`config.mk`:
```
export PLATFORM = ihp-sg13g2
export DESIGN_NAME = tdm_mux8
export DESIGN_NICKNAME = d
export VERILOG_FILES = /design/src/rtl/tdm_mux8.sv
export SDC_FILE = /design/constraint.sdc
export NUM_CORES = 1
export LEC_CHECK = 0
export BUFFER_PORTS_ARGS = -buffer_cell sg13g2_buf_4
export CAP_MARGIN = 25
export CELL_PAD_IN_SITES_DETAIL_PLACEMENT = 0
export CELL_PAD_IN_SITES_GLOBAL_PLACEMENT = 1
export CORE_UTILIZATION = 42
export DETAILED_ROUTE_END_ITERATION = 12
export PLACE_DENSITY = 0.83
export SLEW_MARGIN = 10
export SYNTH_ARGS = -nofsm -noshare
export SYNTH_HDL_FRONTEND = slang
export SYNTH_SLANG_ARGS = --single-unit
```
`constraint.sdc`:
```
create_clock -name clk -period 1.95 [get_ports clk]
set_input_delay 0.0975 -clock clk [delete_from_list [all_inputs] [get_ports clk]]
set_output_delay 0.0975 -clock clk [all_outputs]
set_load 0.02 [all_outputs]
```
`src/rtl/tdm_mux8.sv`:
```
// rtl/tdm_mux8.sv - 8-channel to 1-lane round-robin time-division multiplexer
module tdm_mux8 #(
  parameter int WIDTH = 8
) (
  input  logic               clk,
  input  logic               rst,
  input  logic [8*WIDTH-1:0] in_data,
  input  logic [7:0]         in_valid,
  output logic [7:0]         in_ready,
  output logic [WIDTH-1:0]   out_data,
  output logic [2:0]         out_sel,
  output logic               out_valid,
  input  logic               out_ready,
  output logic [7:0]         frame_cnt
);

  logic [WIDTH-1:0] slot [8];
  logic [7:0]       pending;
  logic [7:0]       capture;
  logic [2:0]       last_sel;
  logic [2:0]       pick;
  logic             load_en;
  logic             xfer;

  assign in_ready = ~pending;
  assign capture  = in_valid & ~pending;
  assign load_en  = (~out_valid | out_ready) & (pending != 8'h00);
  assign xfer     = out_valid & out_ready;

  // Scan from the farthest offset down so the nearest pending channel after last_sel wins.
  always_comb begin
    pick = last_sel;
    for (int off = 8; off >= 1; off--) begin
      if (pending[last_sel + 3'(off)]) begin
        pick = last_sel + 3'(off);
      end
    end
  end

  always_ff @(posedge clk) begin
    for (int i = 0; i < 8; i++) begin
      if (capture[i]) begin
        slot[i] <= in_data[i*WIDTH +: WIDTH];
      end
    end
  end

  always_ff @(posedge clk) begin
    if (rst) begin
      pending   <= 8'h00;
      out_valid <= 1'b0;
      out_data  <= '0;
      out_sel   <= 3'd0;
      last_sel  <= 3'd7;
      frame_cnt <= 8'h00;
    end else begin
      // A slot being selected is pending, so it cannot also be capturing this edge.
      for (int i = 0; i < 8; i++) begin
        if (capture[i]) begin
          pending[i] <= 1'b1;
        end
      end
      if (load_en) begin
        pending[pick] <= 1'b0;
        out_data      <= slot[pick];
        out_sel       <= pick;
        out_valid     <= 1'b1;
        last_sel      <= pick;
      end else if (xfer) begin
        out_valid <= 1'b0;
      end
      if (xfer) begin
        frame_cnt <= frame_cnt + 8'd1;
      end
    end
  end

endmodule

```
### Word-level counts from Yosys, hierarchy flattened

Memory sizes are Yosys's and may differ from the RTL's. A register that Yosys moved wholly into a read port is not among the register bits.
Index checks and enable logic that the tools add are counted.

| word-level totals | value |
|---|---|
| bits in registers | 23 |
| bits in writable memories | 64 |
| input bits | 75 |
| output and inout bits | 28 |
| memories | 1 |

Memory list:

| memory | depth | width | rd ports | clocked after Yosys merged registers in | write ports | line | source |
|---|---|---|---|---|---|---|---|
| slot | 8 | 8 | 1 | 1 | 8 | 17 | `logic [WIDTH-1:0] slot [8];` |

| cells by class | value |
|---|---|
| add/sub/neg operators | 8 |
| order comparisons | 9 |
| mux-type cells | 58 |
| bitwise gates (word level) | 8 |
| reductions and logical operators | 3 |

Operators with widths:

| cell | count |
|---|---|
| $mux W1 | 42 |
| $lt A3 B4 Y1 const B | 8 |
| $bmux W1 S3 | 7 |
| $mux W3 | 7 |
| $and A8 B8 Y8 | 2 |
| $not A8 Y8 | 2 |
| $add A3 B3 Y3 const B | 4 |
| $add A8 B1 Y8 const B | 1 |
| $mux W8 | 1 |
| $reduce_bool A8 Y1 | 1 |
| $add A3 B2 Y3 const B | 2 |
| $add A3 B1 Y3 const B | 1 |
| $demux W1 S3 | 1 |
| $ge A3 B1 Y1 const B | 1 |
| $and A1 B1 Y1 | 2 |
| $reduce_bool A2 Y1 | 1 |
| $logic_and A1 B1 Y1 | 1 |
| $not A1 Y1 | 1 |
| $or A1 B1 Y1 | 1 |

### Logic depth before layout (Yosys ltp)

Gate-level depths: netlist (run 1).

| logic depth | value |
|---|---|
| word-level depth | 17 |
| gate-level depth with buffers | 15 |
| mapped depth without buffers | 10 |

### Least setup slack after synthesis (run 1)

Ideal clock, no wire load.

| path | value |
|---|---|
| kind | register to register |
| start point | reg last_sel[2] |
| end point | reg out_data[0] (read register of slot) |
| library setup time | 0.125 ns |
| arrival | 1.842 ns |
| data required time | 1.825 ns |
| slack | -0.017 ns |
| cell stages (with the launch flop) | 13 |
| path buffers | 3 |
| period minus slack after synthesis | 1.967 ns |
| cells stage by stage | dfrbpq_1 buf_16 buf_16 mux2_1 nor2_1 nor4_1 o21ai_1 a221oi_1 xnor2_1 buf_8 mux2_2 a221oi_1 a21oi_1 |

| between the ends | value |
|---|---|
| longest elaborated chain between the ends | 10 |

Ends and longest elaborated chain:

| element | line | source |
|---|---|---|
| start: declaration | 20 | `logic [2:0] last_sel;` |
| start signal: assignment | 68 | `last_sel <= pick;` |
| $add A3 B3 Y3 | 34, 35 |  |
| $bmux W1 S3 | 34 | `if (pending[last_sel + 3'(off)]) begin` |
| $mux W1 (implied by the code) | 34 |  |
| $mux W3 (6 in a row) | 34 |  |
| $mux W3 * | 34 |  |
| end: declaration | 10 | `output logic [WIDTH-1:0] out_data,` |

Mark *: on every way between the ends. The rest lies on a longest branch, timed or not. The select of a mux whose other input is x is not followed.
A chain may end at the register's enable or synchronous reset.

### Final worst setup path (run 1)

| path | value |
|---|---|
| start point | reg last_sel[1] |
| end point | reg out_data[3] (read register of slot) |

The elaborated chain is that of the path after synthesis.

==> impl_metrics.yaml, run 1 <==
outcome:
  run_status: "finished, violations left"
  violations_in_the_final_reports: "max-fanout violations, negative setup slack"
timing:
  highest_achievable_clock_rate_mhz: 469
  post-route-worst-setup-slack_ps: -182
  rsz0062_at_grt: "true"
  finalHoldWorstSlack_ps: 33.9
  timing_max_transition_violations_final: 0
  report.final.hold_viol_count: 0
  final.setup_skew_ps: 8.19
  total_of_endpoints_with_negative_setup_slack_in_the_final_report: 10
  post-route-min-period_ps: 2130
  max_slew.worst_pin.slew_ps: 567
  fanout_violations: 1
  worst_slew_margin_rel_pct: 77.4
  period_share_pct: 109
cts:
  clk_path_buf_depth: 2
  cts.sink_count: 95
  cts_max_level: 4
  cts_bufs_inserted: 17
  clk_latency_worst_skew_pair_ps: 300
  cts_tree: "built"
  clkTransAtPathRegs_ps: 30
  clock-root-buffer: "sg13g2_buf_8"
worst_setup_path:
  maximum_net_fanout_on_the_critical_path: 6
  reg2reg_slack_ps: -180
  worst_ep_required_time_ps: 2110
  crit_path_cells: "buf_8, mux4_1, buf_1, nand3b_1, o21ai_1, nand3_1, and2_1, a221oi_1, buf_2, nor2b_2, buf_2, a221oi_1, a21o_1, a21oi_2"
  endpoint_type_of_the_worst_setup_path: "flop"
  critical_path.reg2reg.endpoint: "out_data[3]"
  cp-startpoint: "last_sel[1]"
  timing.critical_path.depth: 14
  crit_end: "out_data[3]"
  critical_path.n_buffers_inverters: 4
  timing.critical_path.from_type: "flop"
  path_depth_of_the_worst_reg2reg_path: 14
  regToRegStartpoint: "last_sel[1]"
  crit_type: "reg2reg"
  timing.critical_path.slowest_stage_cell: "sg13g2_mux4_1"
  worst_ep_arrival_time_ps: 2300
  max_stage_delay_ps: 280
  critical-path-top-delay-family: "compound AO/OA/AOI/OAI gates"
finish:
  mostFrequentLayoutCell: "sg13g2_buf_4"
  final_cell_mix: "104 x sg13g2_buf_4, 95 x sg13g2_tiehi, 93 x sg13g2_dfrbpq_1, 86 x sg13g2_buf_1, 74 x sg13g2_mux2_1"
  synthToLayoutAreaGrowth_pct: 46.5
  multiInputGateArea_mm2: 0.00427
  nets: 916
  n_fill_cell: 1072
  drive_above_1_share_pct: 21.5
  ff_latch_area_mm2: 0.00466
  antenna_cells_inserted: 0
grt:
  grt_antenna_before_repair: 0
  grtUsageTotal_pct: 8.30
  grt_start_max_net_pins: 17
  grt_pass1_vias: 4877
  global_route.overflow_total: 0
  global_route_wire_length_before_repair_um: 33600
placed_design:
  dp.final_hpwl_um: 16500
  port_buffers: 102
  globalplace.congestion: 0.518
die:
  die_x_um: 188
  die-area_mm2: 0.0352
  boundaryPins: 103
  floorplan.rows: 39
  core_area_mm2: 0.0224
  start_util_pct: 43.6
  die-height_um: 188
  nWellTaps: 0
drt:
  metal3_routed_wirelength_um: 8300
  drt-metal2-wl_um: 12900
  number_of_detailed_routing_iterations_run_before_antenna_repair: 5
  route.antenna.remaining_nets: 0
  metal4RoutedLength_um: 827
  drt_wl_total_um: 22000
  via_total_after_detailed_routing: 4665
  post_drt_wl_per_cell_um: 25.8
  post-route-drc-count: 0
  drt_first_iter_violations: 419
  route.detailed.vias_per_inst: 5.46
synthesis:
  postSynthCellCount: 496
  postSynthRegisterBits: 95
  synth_cell_type_count: 34
  yosysSeqAreaShare_pct: 47.6
  synth.cell_area_mm2: 0.00977
  syn-mean-instance-area_um2: 19.7
  ys.warnings.count: 1
  synth-main-ff-cell: "sg13g2_dfrbpq_1"
hold_path:
  timing.hold.worst.class: "in2reg"
run:
  maxCapViolCount: 0
[metrics by stage]
| step | util, % | setup WS [ps] | cells | area [um2] | TNS, ps |
|---|---|---|---|---|---|
| 2_1_floorplan | - | 2.26 | 590 | 10500 | 0 |
| 3_3_place_gp | 53.6 | -219 | 738 | 12000 | -1140 |
| 3_5_place_dp | 53.6 | -322 | 738 | 12000 | -1900 |
| 4_1_cts | 63.0 | -130 | 845 | 14100 | -901 |
| 5_1_grt | 63.8 | -326 | 854 | 14300 | -3100 |
| 6_report | 63.8 | -182 | 854 | 14300 | -1350 |
[synth_stat cells, types with 2 or more instances]
cell type	number	share of area, %
sg13g2_dfrbpq_1	95	48
sg13g2_mux2_1	74	14
sg13g2_o21ai_1	37	3.4
sg13g2_nand2_1	28	2.1
sg13g2_a21oi_1	27	2.5
sg13g2_nor2_1	26	1.9
sg13g2_inv_1	20	1.1
sg13g2_nand2b_1	17	1.6
sg13g2_nand3_1	15	1.4
sg13g2_nor2b_1	15	1.4
sg13g2_a221oi_1	14	2.1
sg13g2_buf_8	14	3.4
sg13g2_buf_1	12	0.89
sg13g2_and2_1	11	1.0
sg13g2_mux4_1	11	4.3
sg13g2_a22oi_1	9	1.0
sg13g2_buf_4	9	1.3
sg13g2_xnor2_1	8	1.2
sg13g2_nor3_1	7	0.65
sg13g2_a21o_1	6	0.78
sg13g2_buf_2	6	0.56
sg13g2_mux2_2	6	1.2
sg13g2_nand4_1	6	0.67
sg13g2_xor2_1	5	0.74
sg13g2_buf_16	4	1.9
sg13g2_nor2b_2	3	0.39
sg13g2_nor4_1	3	0.33
sg13g2_inv_2	2	0.15
[tightest hold or removal path: cells and delay by family]
family	cells	cell delay [ps]
buffers and inverters	1	60
AO/OA/AOI/OAI	2	140
[logic make-up (layout without fill, tap and decap cells)]
logic type             after synthesis  count (layout)  synth area share [%]
flip-flops                          95              95                  47.6
multiplexers                        91              91                  19.3
other                                1              95                0.0743
AND/OR/NAND/NOR                    136             136                  12.0
AO/OA/AOI/OAI                       93              93                  9.80
XOR/XNOR                            13              13                  1.93
buffers and inverters               67             331                  9.28
[metal layers]
layer	share of wire (%)	up-vias	global-route usage [%]
Metal2	59	2100	23.1
Metal3	38	124	11.3
Metal1	-	2441	-
Metal4	3.8	0	0.239
Metal5	0	-	0
[flip-flops by register name, indices dropped and copies added (netlist names)]
name	count
out_sel	3
out_data	8
slot	64
frame_cnt	8
pending	8
last_sel	3
out_valid	1
[worst min path at each step]
stage	start	end	slack (ps)	cells after the start
after floorplan	in_data[18]	slot[2][2]	190	2
after global placement	rst	out_sel[2]	260	2
after detailed placement	rst	out_sel[2]	260	2
after CTS	in_valid[5]	pending[5]	0.9	3
after global routing	in_valid[3]	pending[3]	20	3
final	in_valid[3]	pending[3]	30	3
[area by class of cell]
| cell class | count | area share (%) |
|---|---|---|
| sequential | 95 | 32.5 |
| inverter | 22 | 0.874 |
| clock inverter | 1 | 0.0380 |
| timing repair buffer | 277 | 26.0 |
| clock buffer | 31 | 5.94 |
| multi-input combinational | 333 | 29.8 |
| tie | 95 | 4.81 |
[timing repair]
action,4_1_cts,5_1_grt
endpoints found under the setup margin,10,16
hold buffers,64,2
resized for setup,14,22
hold endpoints to repair,67,2
pin swaps,21,15
setup buffers,12,7
Power of run 1 is left out: the tool's default activity adds up to more than one toggle a clock period on the data nets, which glitch-free logic cannot reach.
==> run 2: changes to the inputs <==
- CORE_UTILIZATION: 42 -> 45
- PLACE_DENSITY: 0.83 -> 0.85
- clock period: 1.95 -> 2.35 ns (I/O delays scaled with it)
==> impl_metrics.yaml, run 2 (synthesis results as in run 1) <==
worst_setup_path:
  worst_ep_required_time_ps: 2510
  crit_type: "reg2reg"
  maximum_net_fanout_on_the_critical_path: 8
  critical-path-top-delay-family: "buffers and inverters"
  worst_ep_arrival_time_ps: 2340
  critical_path.n_buffers_inverters: 4
  timing.critical_path.from_type: "flop"
  timing.critical_path.slowest_stage_cell: "sg13g2_mux2_2"
  max_stage_delay_ps: 240
  endpoint_type_of_the_worst_setup_path: "flop"
  crit_path_cells: "buf_2, xor2_1, mux2_2, nor3_1, nand4_1, a221oi_1, buf_2, buf_1, nor2_2, buf_1, a221oi_1, a21oi_1"
die:
  floorplan.rows: 38
  die_x_um: 182
  boundaryPins: 103
  core_area_mm2: 0.0211
  die-area_mm2: 0.0333
  start_util_pct: 46.3
  nWellTaps: 0
  die-height_um: 182
hold_path:
  timing.hold.worst.class: "in2reg"
drt:
  route.detailed.vias_per_inst: 5.71
  post-route-drc-count: 0
  number_of_detailed_routing_iterations_run_before_antenna_repair: 4
  drt_wl_total_um: 20500
  route.antenna.remaining_nets: 0
  via_total_after_detailed_routing: 4298
  drt_first_iter_violations: 260
  post_drt_wl_per_cell_um: 27.2
finish:
  max_flop_register: "slot"
  largest_register_ff_count: 64
  antenna_cells_inserted: 0
  n_fill_cell: 1065
  final_cell_mix: "103 x sg13g2_buf_4, 95 x sg13g2_tiehi, 92 x sg13g2_dfrbpq_1, 74 x sg13g2_mux2_1, 41 x sg13g2_buf_1"
  drive_above_1_share_pct: 20.1
  synthToLayoutAreaGrowth_pct: 32.6
  multiInputGateArea_mm2: 0.00422
  nets: 829
  mostFrequentLayoutCell: "sg13g2_buf_4"
  ff_latch_area_mm2: 0.00466
timing:
  fanout_violations: 1
  highest_achievable_clock_rate_mhz: 459
  worst_slew_margin_rel_pct: 76.7
  final.setup_skew_ps: 14.8
  post-route-min-period_ps: 2180
  report.final.hold_viol_count: 0
  rsz0062_at_grt: "false"
  timing_max_transition_violations_final: 0
  setup_tns_ps: 0
  total_of_endpoints_with_negative_setup_slack_in_the_final_report: 0
  period_share_pct: 92.7
  max_slew.worst_pin.slew_ps: 584
grt:
  grt_pass1_vias: 4475
  global_route.overflow_total: 0
  grtUsageTotal_pct: 8.43
  metal2_usage_pct: 23.5
  grt_antenna_before_repair: 0
  global_route_wire_length_before_repair_um: 31800
  groute.layer.metal3.usage_pct: 11.3
  grt_start_max_net_pins: 17
  grt_util_metal4_pct: 0.378
  global_route.peak_usage_layer: "Metal2"
cts:
  clkTransAtPathRegs_ps: 30
  clk_latency_worst_skew_pair_ps: 300
  clk_path_buf_depth: 2
  cts_tree: "built"
  clock-root-buffer: "sg13g2_buf_8"
  cts_max_level: 4
  cts_bufs_inserted: 17
  cts.sink_count: 95
placed_design:
  globalplace.congestion: 0.529
  dp.final_hpwl_um: 16500
  port_buffers: 102
run:
  maxCapViolCount: 0
outcome:
  violations_in_the_final_reports: "max-fanout violations"
  run_status: "finished, violations left"
[run 2: final cells by class]
cell class              count  area share (%)
repair buffers            190            19.4
tie cells                  95            5.32
clock inverters             1          0.0420
clock buffers              17            5.78
flip-flops and latches     95            36.0
inverters                  22           0.952
multi-input cells         333            32.6
[run 2: worst reg2reg max path: stages (launching register included)]
cell and delay (ps):
sg13g2_dfrbpq_2 230, sg13g2_buf_2 160, sg13g2_xor2_1 210, sg13g2_mux2_2 240, sg13g2_nor3_1 110, sg13g2_nand4_1 140, sg13g2_a221oi_1 160, sg13g2_buf_2 130
sg13g2_buf_1 140, sg13g2_nor2_2 110, sg13g2_buf_1 110, sg13g2_a221oi_1 190, sg13g2_a21oi_1 120
[run 2: routing by layer]
metal,routed length (um),vias up
Metal1,-,2255
Metal2,12200,1947
Metal3,7580,96
Metal4,637,0
Metal5,0,-
[run 2: path summary, 6_finish.rpt]
check / start / endpoint / slack (ps) / cells after the start
setup / recovery: last_sel[1] / out_data[7] / 170 / 12
setup reg to reg: last_sel[1] / out_data[7] / 170 / 12
hold / removal: in_data[54] / slot[6][6] / 20 / 2
hold reg to reg: out_sel[2] / out_sel[2] / 310 / 2
[run 2: through the flow]
step / hold slack (ps) / util, % / instance area, um2 / worst slack (ps) / std cells
after detailed placement: 280 / 55.1 / 11600 / 47.8 / 700
final: 16.4 / 61.4 / 13000 / 172 / 753
after floorplan: 213 / - / 10500 / 383 / 590
after CTS: 0.198 / 60.5 / 12800 / 35.6 / 742
after global placement: 278 / 55.1 / 11600 / 72.0 / 700
after global routing: 1.07 / 61.4 / 13000 / 1.61 / 753
[run 2: timing repair]
item,in CTS,in global routing
pin swaps,1,1
setup buffers,1,1
resized for setup,0,6
hold buffers,23,10
endpoints found under the setup margin,1,8
endpoints found under the hold margin,26,10
Power of run 2 is left out for the same reason.
